[config.mk]
export PLATFORM = ihp-sg13g2
export DESIGN_NAME = actuated_signal_controller
export DESIGN_NICKNAME = d
export VERILOG_FILES = /design/src/rtl/traffic_pkg.sv /design/src/rtl/phase_timer.sv /design/src/rtl/actuated_signal_controller.sv
export SDC_FILE = /design/constraint.sdc
export NUM_CORES = 1
export LEC_CHECK = 0
export ABC_AREA = 1
export BUFFER_PORTS_ARGS = -buffer_cell sg13g2_buf_2
export CORE_UTILIZATION = 30
export DETAILED_ROUTE_END_ITERATION = 16
export PLACE_DENSITY = 0.51
export SLEW_MARGIN = 20
export SYNTH_ARGS = -nofsm -noshare
export SYNTH_HDL_FRONTEND = slang
export SYNTH_SLANG_ARGS = --single-unit
[constraint.sdc]
create_clock -name clk -period 3.27 [get_ports clk]
set_clock_uncertainty 0.05 [all_clocks]
set_input_delay 0.327 -clock clk [delete_from_list [all_inputs] [get_ports clk]]
set_output_delay 0.327 -clock clk [all_outputs]
set_load 0.1 [all_outputs]
[src/rtl/traffic_pkg.sv]
// Shared lamp encodings, phase codes and preempt-target type for the
// actuated intersection controller.
package traffic_pkg;

    localparam logic [2:0] LAMP_RED = 3'b100;
    localparam logic [2:0] LAMP_YEL = 3'b010;
    localparam logic [2:0] LAMP_GRN = 3'b001;

    typedef enum logic [2:0] {
        A_GRN   = 3'd0,
        A_YEL   = 3'd1,
        AR_TO_B = 3'd2,
        B_GRN   = 3'd3,
        B_YEL   = 3'd4,
        AR_TO_A = 3'd5
    } phase_t;

    typedef enum logic [1:0] {
        NONE  = 2'd0,
        TGT_A = 2'd1,
        TGT_B = 2'd2
    } pre_tgt_t;

endpackage

[src/rtl/phase_timer.sv]
// Saturating tick counter for the current phase; clr beats tick so a phase
// change always starts the new phase at zero.
module phase_timer #(
    parameter int CNT_W = 5
) (
    input  logic             clk,
    input  logic             reset,
    input  logic             clr,
    input  logic             tick,
    output logic [CNT_W-1:0] count
);

    logic [CNT_W-1:0] count_q;
    logic [CNT_W-1:0] count_d;

    always_comb begin
        count_d = count_q;
        if (clr) begin
            count_d = '0;
        end else if (tick && (count_q != {CNT_W{1'b1}})) begin
            count_d = count_q + 1'b1;
        end
    end

    always_ff @(posedge clk) begin
        if (reset) begin
            count_q <= '0;
        end else begin
            count_q <= count_d;
        end
    end

    assign count = count_q;

endmodule

[src/rtl/actuated_signal_controller.sv]
// Demand-actuated, preemptible two-road signal sequencer. Green is bounded by
// min/max times; yellow and all-red clearance are always fully timed.
module actuated_signal_controller
    import traffic_pkg::*;
#(
    parameter int MIN_GREEN = 5,
    parameter int MAX_GREEN = 15,
    parameter int YELLOW_T  = 2,
    parameter int ALL_RED_T = 1,
    parameter int CNT_W     = 5
) (
    input  logic       clk,
    input  logic       reset,
    input  logic       tick,
    input  logic       det_a,
    input  logic       det_b,
    input  logic       preempt_a,
    input  logic       preempt_b,
    output logic [2:0] light_A,
    output logic [2:0] light_B,
    output logic [2:0] phase,
    output logic       preempt_active
);

    phase_t           phase_q, phase_d;
    pre_tgt_t         pre_tgt_q, pre_tgt_d;
    logic             dem_a_q, dem_a_d;
    logic             dem_b_q, dem_b_d;
    logic [CNT_W-1:0] timer;
    logic [31:0]      t1;
    logic             min_ok, max_hit, yel_done, ar_done;
    logic             hold_a, hold_b;
    logic             phase_chg;

    phase_timer #(.CNT_W(CNT_W)) u_timer (
        .clk   (clk),
        .reset (reset),
        .clr   (phase_chg),
        .tick  (tick),
        .count (timer)
    );

    // Expiry tests use timer+1 so a phase ends on the tick that completes it.
    assign t1       = 32'(timer) + 32'd1;
    assign min_ok   = (t1 >= MIN_GREEN);
    assign max_hit  = (t1 >= MAX_GREEN);
    assign yel_done = tick && (t1 >= YELLOW_T);
    assign ar_done  = tick && (t1 >= ALL_RED_T);

    assign hold_a   = (pre_tgt_q == TGT_A) && preempt_a;
    assign hold_b   = (pre_tgt_q == TGT_B) && preempt_b;

    always_comb begin
        phase_d = phase_q;
        case (phase_q)
            A_GRN: begin
                if (pre_tgt_q == TGT_B) begin
                    phase_d = A_YEL;
                end else if (!hold_a && tick && dem_b_q && min_ok && (!det_a || max_hit)) begin
                    phase_d = A_YEL;
                end
            end
            A_YEL:   if (yel_done) phase_d = AR_TO_B;
            AR_TO_B: if (ar_done)  phase_d = B_GRN;
            B_GRN: begin
                if (pre_tgt_q == TGT_A) begin
                    phase_d = B_YEL;
                end else if (!hold_b && tick && dem_a_q && min_ok && (!det_b || max_hit)) begin
                    phase_d = B_YEL;
                end
            end
            B_YEL:   if (yel_done) phase_d = AR_TO_A;
            AR_TO_A: if (ar_done)  phase_d = A_GRN;
            default: phase_d = AR_TO_A;
        endcase
    end

    assign phase_chg = (phase_d != phase_q);

    // Demand latches: entry into the road's own green clears, and wins over a set.
    always_comb begin
        dem_a_d = dem_a_q;
        dem_b_d = dem_b_q;
        if (det_a && (phase_q != A_GRN)) dem_a_d = 1'b1;
        if (det_b && (phase_q != B_GRN)) dem_b_d = 1'b1;
        if ((phase_d == A_GRN) && (phase_q != A_GRN)) dem_a_d = 1'b0;
        if ((phase_d == B_GRN) && (phase_q != B_GRN)) dem_b_d = 1'b0;
    end

    always_comb begin
        pre_tgt_d = pre_tgt_q;
        case (pre_tgt_q)
            NONE: begin
                if (preempt_a)      pre_tgt_d = TGT_A;
                else if (preempt_b) pre_tgt_d = TGT_B;
            end
            TGT_A:   if (!preempt_a && (phase_q == A_GRN)) pre_tgt_d = NONE;
            TGT_B:   if (!preempt_b && (phase_q == B_GRN)) pre_tgt_d = NONE;
            default: pre_tgt_d = NONE;
        endcase
    end

    always_ff @(posedge clk) begin
        if (reset) begin
            phase_q   <= AR_TO_A;
            pre_tgt_q <= NONE;
            dem_a_q   <= 1'b0;
            dem_b_q   <= 1'b0;
        end else begin
            phase_q   <= phase_d;
            pre_tgt_q <= pre_tgt_d;
            dem_a_q   <= dem_a_d;
            dem_b_q   <= dem_b_d;
        end
    end

    always_comb begin
        light_A = LAMP_RED;
        light_B = LAMP_RED;
        case (phase_q)
            A_GRN:   light_A = LAMP_GRN;
            A_YEL:   light_A = LAMP_YEL;
            B_GRN:   light_B = LAMP_GRN;
            B_YEL:   light_B = LAMP_YEL;
            default: ;
        endcase
    end

    assign phase          = phase_q;
    assign preempt_active = (pre_tgt_q != NONE);

endmodule

==> qor.csv, run 1 <==
stage;metric;value;unit
worst_setup_path;WP data required;2.89;ns
die;Initial Util;31.9;%
clock_network;CTS tree;built;
synth;Top FF cell, synth;dfrbpq_1;
layout;post-route insts no fill;139;
hold_path;worst hold stages;2;
die;Cell Rows;17;
worst_setup_path;WS Path Type;reg -> out;
timing;# setup viols final;0;
pwr;Leak Pwr;172;nW
worst_setup_path;CP max stage delay;0.28;ns
clock_network;Post-CTS Setup Bufs;0;
clock_network;clock slew at reported path FFs;0.07;ns
worst_setup_path;Critical Path End Type;output pin;
clock_network;worst skew pair latency;0.17;ns
grt;GRT overflow;0;
layout;share of layout cells above drive strength 1;17.3;%
layout;area growth from synthesis to layout;18.2;%
place;PortBufs;16;
die;core area;4350;sq um
layout;Nets;148;
drt;via count;717;
drt;post-DR wirelength/cell;18.8;um
synth;register area share after synthesis;42.4;%
drt;initial DRC count;27;
worst_setup_path;crit start category;flip-flop;
die;Chip Height;103;um
timing;final period utilization;42.7;%
synth;mapped cell area;1390;sq um
timing;Max Clk Rate;715;MHz
clock_network;clk buf depth;2;
timing;unrepaired setup endpoints after global routing;no;
grt;vias in the first global route;728;
clock_network;clk root buf;buf_2;
synth;most common cell in the synthesized netlist;nand2_1;
clock_network;htree depth;1;
timing;setup_tns;0;ns
clock_network;CTS buffer count;3;
synth;Commonest cells post-synth;nand2_1 (21), nand3_1 (17), inv_1 (13);
flow_run;Max-Cap Viols;0;
die;IO Pins;17;
grt;first-pass GRT wire length;4360;um
drt;DRT Pass-1 Iters;4;
drt;Post-route DRC;0;
hold_path;hold wc startpoint;reset;
place;routability cong.;0.455;
timing;max-slew violation count;0;
worst_setup_path;Critical Path AT;1.02;ns
die;Die ar.;10600;sq um
hold_path;min-delay worst type;in -> reg;
synth;#FFs+latches synth;12;
clock_network;Clock Sinks;12;
pwr;VDD IR-drop max;0.00237;V
timing;Final min period;1.40;ns
die;TAP cells;0;
grt;largest net degree at the start of global routing;8;
timing;worst-margin pin slew;0.223;ns
worst_setup_path;slowest cell on the critical path;buf_2;
synth;yosys warns;1;
drt;DR vias/cell;5.16;
grt;Total GRT Usage;3.72;%
grt;initial antenna violation count;0;
pwr;PnR Total Power;0.439;mW
timing;final hold vios;0;
worst_setup_path;FF-to-FF End;u_timer.count[3]$_SDFFE_PP0P_;
worst_setup_path;peak fanout along the critical path;5;
worst_setup_path;worst r2r src;phase[1]$_SDFF_PP0_;
place;Cells after DPL;136;
worst_setup_path;R2R cell count;6;
clock_network;# resized after CTS;0;
synth;top-area cell type share of the netlist area;42.4;%
synth;Syn Inst Count;109;
synth;Yosys top cell by area;dfrbpq_1;
drt;Antenna Nets Post-Route;0;
worst_setup_path;Reg2Reg Setup Slack;1.96;ns
hold_path;Hold Path End;pre_tgt_q[0]$_SDFFE_PP0P_;
worst_setup_path;worst-path cell chain;inv_1, nand2_1, nor2_1, buf_2;
drt;final WL;2610;um
clock_network;cts hold-fix bufs;0;
synth;Synth area leaders;dfrbpq_1 (42%), nand3_1 (11%), nand2_1 (11%), a21oi_1 (5.2%), nor2_1 (5.2%);
synth;Mapped Avg Cell Area;12.7;sq um
timing;worst hold slack;0.239;ns
place;DP HPWL;2220;um
layout;final core utilization;37.7;%
worst_setup_path;CP startpoint;phase[2]$_SDFF_PP1_;
timing;max-fanout violation count;0;
status;status;complete, no violations;
pwr;power density over the cells;267;nW/um^2
layout;Diodes inserted;0;
die;die width;103;um
timing;relative max-transition margin;91.1;%
synth;synth unique cells;19;
worst max path at each step:
stage,to,slack [ns]
2_1_floorplan,u_timer.count[0]$_SDFFE_PP0P_,0.68
3_3_place_gp,u_timer.count[2]$_SDFFE_PP0P_,1.85
3_5_place_dp,u_timer.count[3]$_SDFFE_PP0P_,1.86
4_1_cts,light_A[0],1.85
5_1_grt,light_A[0],1.74
6_report,light_A[0],1.87
power by group:
group / total (mW) / switching, mW / internal [mW]
combinational: 0.161 / 0.124 / 0.0371
clock: 0.0487 / 0.0301 / 0.0184
sequential: 0.229 / 0.0109 / 0.218
cell type report:
| type | instances | area, sq um |
|---|---|---|
| timing repair buffer | 16 | 145 |
| tie | 12 | 87.1 |
| clock buffer | 3 | 27.2 |
| multi-input combinational | 80 | 697 |
| sequential | 12 | 588 |
| inverter | 16 | 96.2 |
| fill | 303 | 2710 |
state kept, by name, summed over array words and instances (netlist names):
| signal | flops |
|---|---|
| phase | 3 |
| u_timer.count | 5 |
| dem_b_q | 1 |
| pre_tgt_q | 2 |
| dem_a_q | 1 |
cell families (layout without fill, tap and decap cells):
logic type | count (synthesis) | after routing | synth area share (%)
DFF | 12 | 12 | 42.4
xor gates and xnor gates | 3 | 3 | 3.14
and+or+nand+nor | 63 | 63 | 37.9
buffers and inverters | 16 | 35 | 6.93
other | 1 | 12 | 0.523
AOI/OAI and AO/OA | 14 | 14 | 9.15
worst max-delay path, delay by kind of cell (launching register included):
kind | cells | cell delay, ns
simple gates | 2 | 0.27
buf+inv | 2 | 0.35
flops | 1 | 0.24
through the flow:
step	instance area, sq um	setup slack (ns)
2_1_floorplan	1470	0.681
3_3_place_gp	1610	1.85
3_5_place_dp	1610	1.86
4_1_cts	1640	1.85
5_1_grt	1640	1.74
6_report	1640	1.87
routing by layer:
layer / GRT usage [%] / up-vias / wire (um)
Metal1: - / 415 / -
Metal2: 9.14 / 297 / 1450
Metal3: 6.11 / 5 / 1160
Metal4: 0 / 0 / 6
Metal5: 0 / - / 0
cell usage in the layout (no fill, tap or decap):
cell,netlist,layout
nand2_1,21,21
buf_2,0,19
nand3_1,17,17
inv_1,13,13
dfrbpq_1,12,12
tiehi,1,12
nor2_1,10,10
a21oi_1,8,8
nor3_1,7,7
o21ai_1,6,6
inv_2,2,2
nor2b_1,2,2
nand2b_1,2,2
xnor2_1,2,2
inv_4,1,1
nor3_2,1,1
nand2_2,1,1
nand4_1,1,1
xor2_1,1,1
and2_1,1,1
No activity file was read; power rests on OpenSTA's default activity.
==> inputs of run 2 (changes only) <==
- PLACE_DENSITY: 0.51 -> 0.53
- clock period: 3.27 -> 1.2 ns (I/O delays scaled with it)
==> run 2 against run 1 <==
Setup slack got worse by 1.9 ns. Core utilization increased by 6.3 points. Cell count increased by 14%. Sequential share of layout area decreased by 4.4 points. Critical path depth increased by 4. Sequential cell count unchanged. Wire length increased by 11%. Critical path type is now reg -> reg.
==> qor.csv, run 2 (synthesized netlist as in run 1, its figures left out) <==
stage;metric;value;unit;change
die;core area;4350;sq um;unchanged
worst_setup_path;WP data required;1.20;ns;was 2.89 ns
clock_network;clk root buf;buf_2;;unchanged
die;Die ar.;10600;sq um;unchanged
worst_setup_path;CP max stage delay;0.20;ns;was 0.28 ns
timing;max-fanout violation count;0;;unchanged
place;PortBufs;16;;unchanged
die;IO Pins;17;;unchanged
timing;unrepaired setup endpoints after global routing;yes;;was no
layout;commonest cells after routing, fill and taps aside;buf_1 (18), nand3_1 (17), buf_2 (17);;was nand2_1 (21), buf_2 (19), nand3_1 (17)
layout;Diodes inserted;0;;unchanged
flow_run;Max-Cap Viols;0;;unchanged
layout;max reg flops;5;;unchanged
layout;most common cell after layout, fill and taps aside;buf_1;;was nand2_1
worst_setup_path;peak fanout along the critical path;3;;was 5
worst_setup_path;crit start category;flip-flop;;unchanged
worst_setup_path;Critical Path AT;1.18;ns;was 1.02 ns
timing;# setup viols final;0;;unchanged
layout;Nets;167;;was 148
pwr;power density over the cells;674;nW/um^2;was 267 nW/um^2
pwr;PnR Total Power;1.29;mW;was 0.439 mW
layout;design area;1920;sq um;was 1640 sq um
place;Post-Place Cell Area;1690;sq um;was 1610 sq um
clock_network;Clock Sinks;12;;unchanged
place;Cells after DPL;144;;was 136
drt;initial DRC count;42;;was 27
timing;final period utilization;98.7;%;
clock_network;CTS tree;built;;unchanged
die;TAP cells;0;;unchanged
layout;share of layout cells above drive strength 1;32.1;%;was 17.3%
clock_network;CTS buffer count;3;;unchanged
worst_setup_path;WS Path Type;reg -> reg;;was reg -> out
die;die width;103;um;unchanged
worst_setup_path;worst-path cell chain;buf_1, nor2b_1, nand2_1, nand3_1, nor2_1, nand2_1, xor2_1, nor3_2;;was inv_1, nand2_1, nor2_1, buf_2
clock_network;htree depth;1;;unchanged
timing;final hold vios;0;;unchanged
hold_path;min-delay worst type;in -> reg;;unchanged
grt;GRT overflow;0;;unchanged
worst_setup_path;slowest cell on the critical path;dfrbpq_1;;was buf_2
drt;Antenna Nets Post-Route;0;;unchanged
worst_setup_path;Crit path buffers/inverters;1;;was 2
pwr;VDD IR-drop max;0.00336;V;was 0.00237 V
clock_network;clk buf depth;2;;unchanged
drt;DRT Pass-1 Iters;4;;unchanged
pwr;Leak Pwr;159;nW;was 172 nW
layout;post-route insts no fill;159;;was 139
worst_setup_path;family with the most delay on the worst path;simple AND/OR/NAND/NOR gates;;was buffers and inverters
die;Initial Util;31.9;%;unchanged
grt;first-pass GRT wire length;4540;um;was 4360 um
drt;DR vias/cell;5.09;;was 5.16
drt;final WL;2900;um;was 2610 um
place;routability cong.;0.486;;was 0.455
timing;Max Clk Rate;844;MHz;
timing;max-slew violation count;0;;unchanged
drt;Post-route DRC;0;;unchanged
worst_setup_path;cell mode on critical path;nand2_1;;
clock_network;cts hold-fix bufs;0;;unchanged
die;Cell Rows;17;;unchanged
grt;initial antenna violation count;0;;unchanged
place;DP HPWL;2270;um;was 2220 um
worst_setup_path;Critical Path End Type;flip-flop;;was output pin
layout;final core utilization;44.1;%;was 37.7%
grt;largest net degree at the start of global routing;8;;unchanged
clock_network;worst skew pair latency;0.17;ns;about the same
die;Chip Height;103;um;unchanged
timing;setup_tns;0;ns;unchanged
layout;Filler Cell Count;281;;was 303
drt;via count;810;;was 717
timing;Final min period;1.18;ns;
clock_network;clock slew at reported path FFs;0.07;ns;about the same
status;status;complete, no violations;;unchanged
timing;relative max-transition margin;91.4;%;was 91.1%
drt;post-DR wirelength/cell;18.2;um;was 18.8 um
grt;Total GRT Usage;3.90;%;was 3.72%
timing;worst-margin pin slew;0.217;ns;was 0.223 ns
layout;area growth from synthesis to layout;38.0;%;was 18.2%
grt;vias in the first global route;804;;was 728
-- run 2: routing by layer --
metal   routed length (um)  global-route usage, %  vias to the layer above
Metal2                1500                   9.78                      345
Metal1                   -                      -                      454
Metal3                1330                   6.28                       11
Metal4                  58                      0                        0
Metal5                   0                      0                        -
-- run 2: path summary, 6_finish.rpt --
kind / endpoint / slack [ns] / startpoint / cells after the start
worst max-delay path: u_timer.count[3]$_SDFFE_PP0P_ / 0.02 / u_timer.count[0]$_SDFFE_PP0P_ / 8
worst min-delay path: pre_tgt_q[0]$_SDFFE_PP0P_ / 0.02 / reset / 2
worst max register to register: u_timer.count[3]$_SDFFE_PP0P_ / 0.02 / u_timer.count[0]$_SDFFE_PP0P_ / 8
worst min register to register: dem_b_q$_SDFFE_PP0P_ / 0.25 / dem_b_q$_SDFFE_PP0P_ / 2
-- run 2: timing repair --
| action | in CTS | in global routing |
|---|---|---|
| pin swaps | 0 | 10 |
| setup buffers | 1 | 10 |
| endpoints found under the setup margin | 5 | 9 |
| resized for setup | 0 | 23 |
-- run 2: where the power goes --
part | internal [mW] | switching, mW | total, mW
Clock | 0.0594 | 0.0838 | 0.143
Combinational | 0.143 | 0.380 | 0.523
Sequential | 0.602 | 0.0236 | 0.625
-- run 2: cell type report --
cell class / count / area, sq um / area share (%)
flip-flops and latches: 12 / 602 / 31.4
inverters: 16 / 105 / 5.49
clock buffers: 4 / 34.5 / 1.80
multi-input cells: 80 / 778 / 40.6
tie cells: 12 / 87.1 / 4.55
repair buffers: 35 / 308 / 16.1
-- run 2: per-stage QoR --
stage | setup WS [ns] | hold WS, ns
after floorplan | -0.573 | 0.123
after global placement | 0.0113 | 0.200
after detailed placement | -0.0260 | 0.205
after CTS | 0.00139 | 0.00654
after global routing | -0.0980 | 0.000778
final | 0.0157 | 0.0203
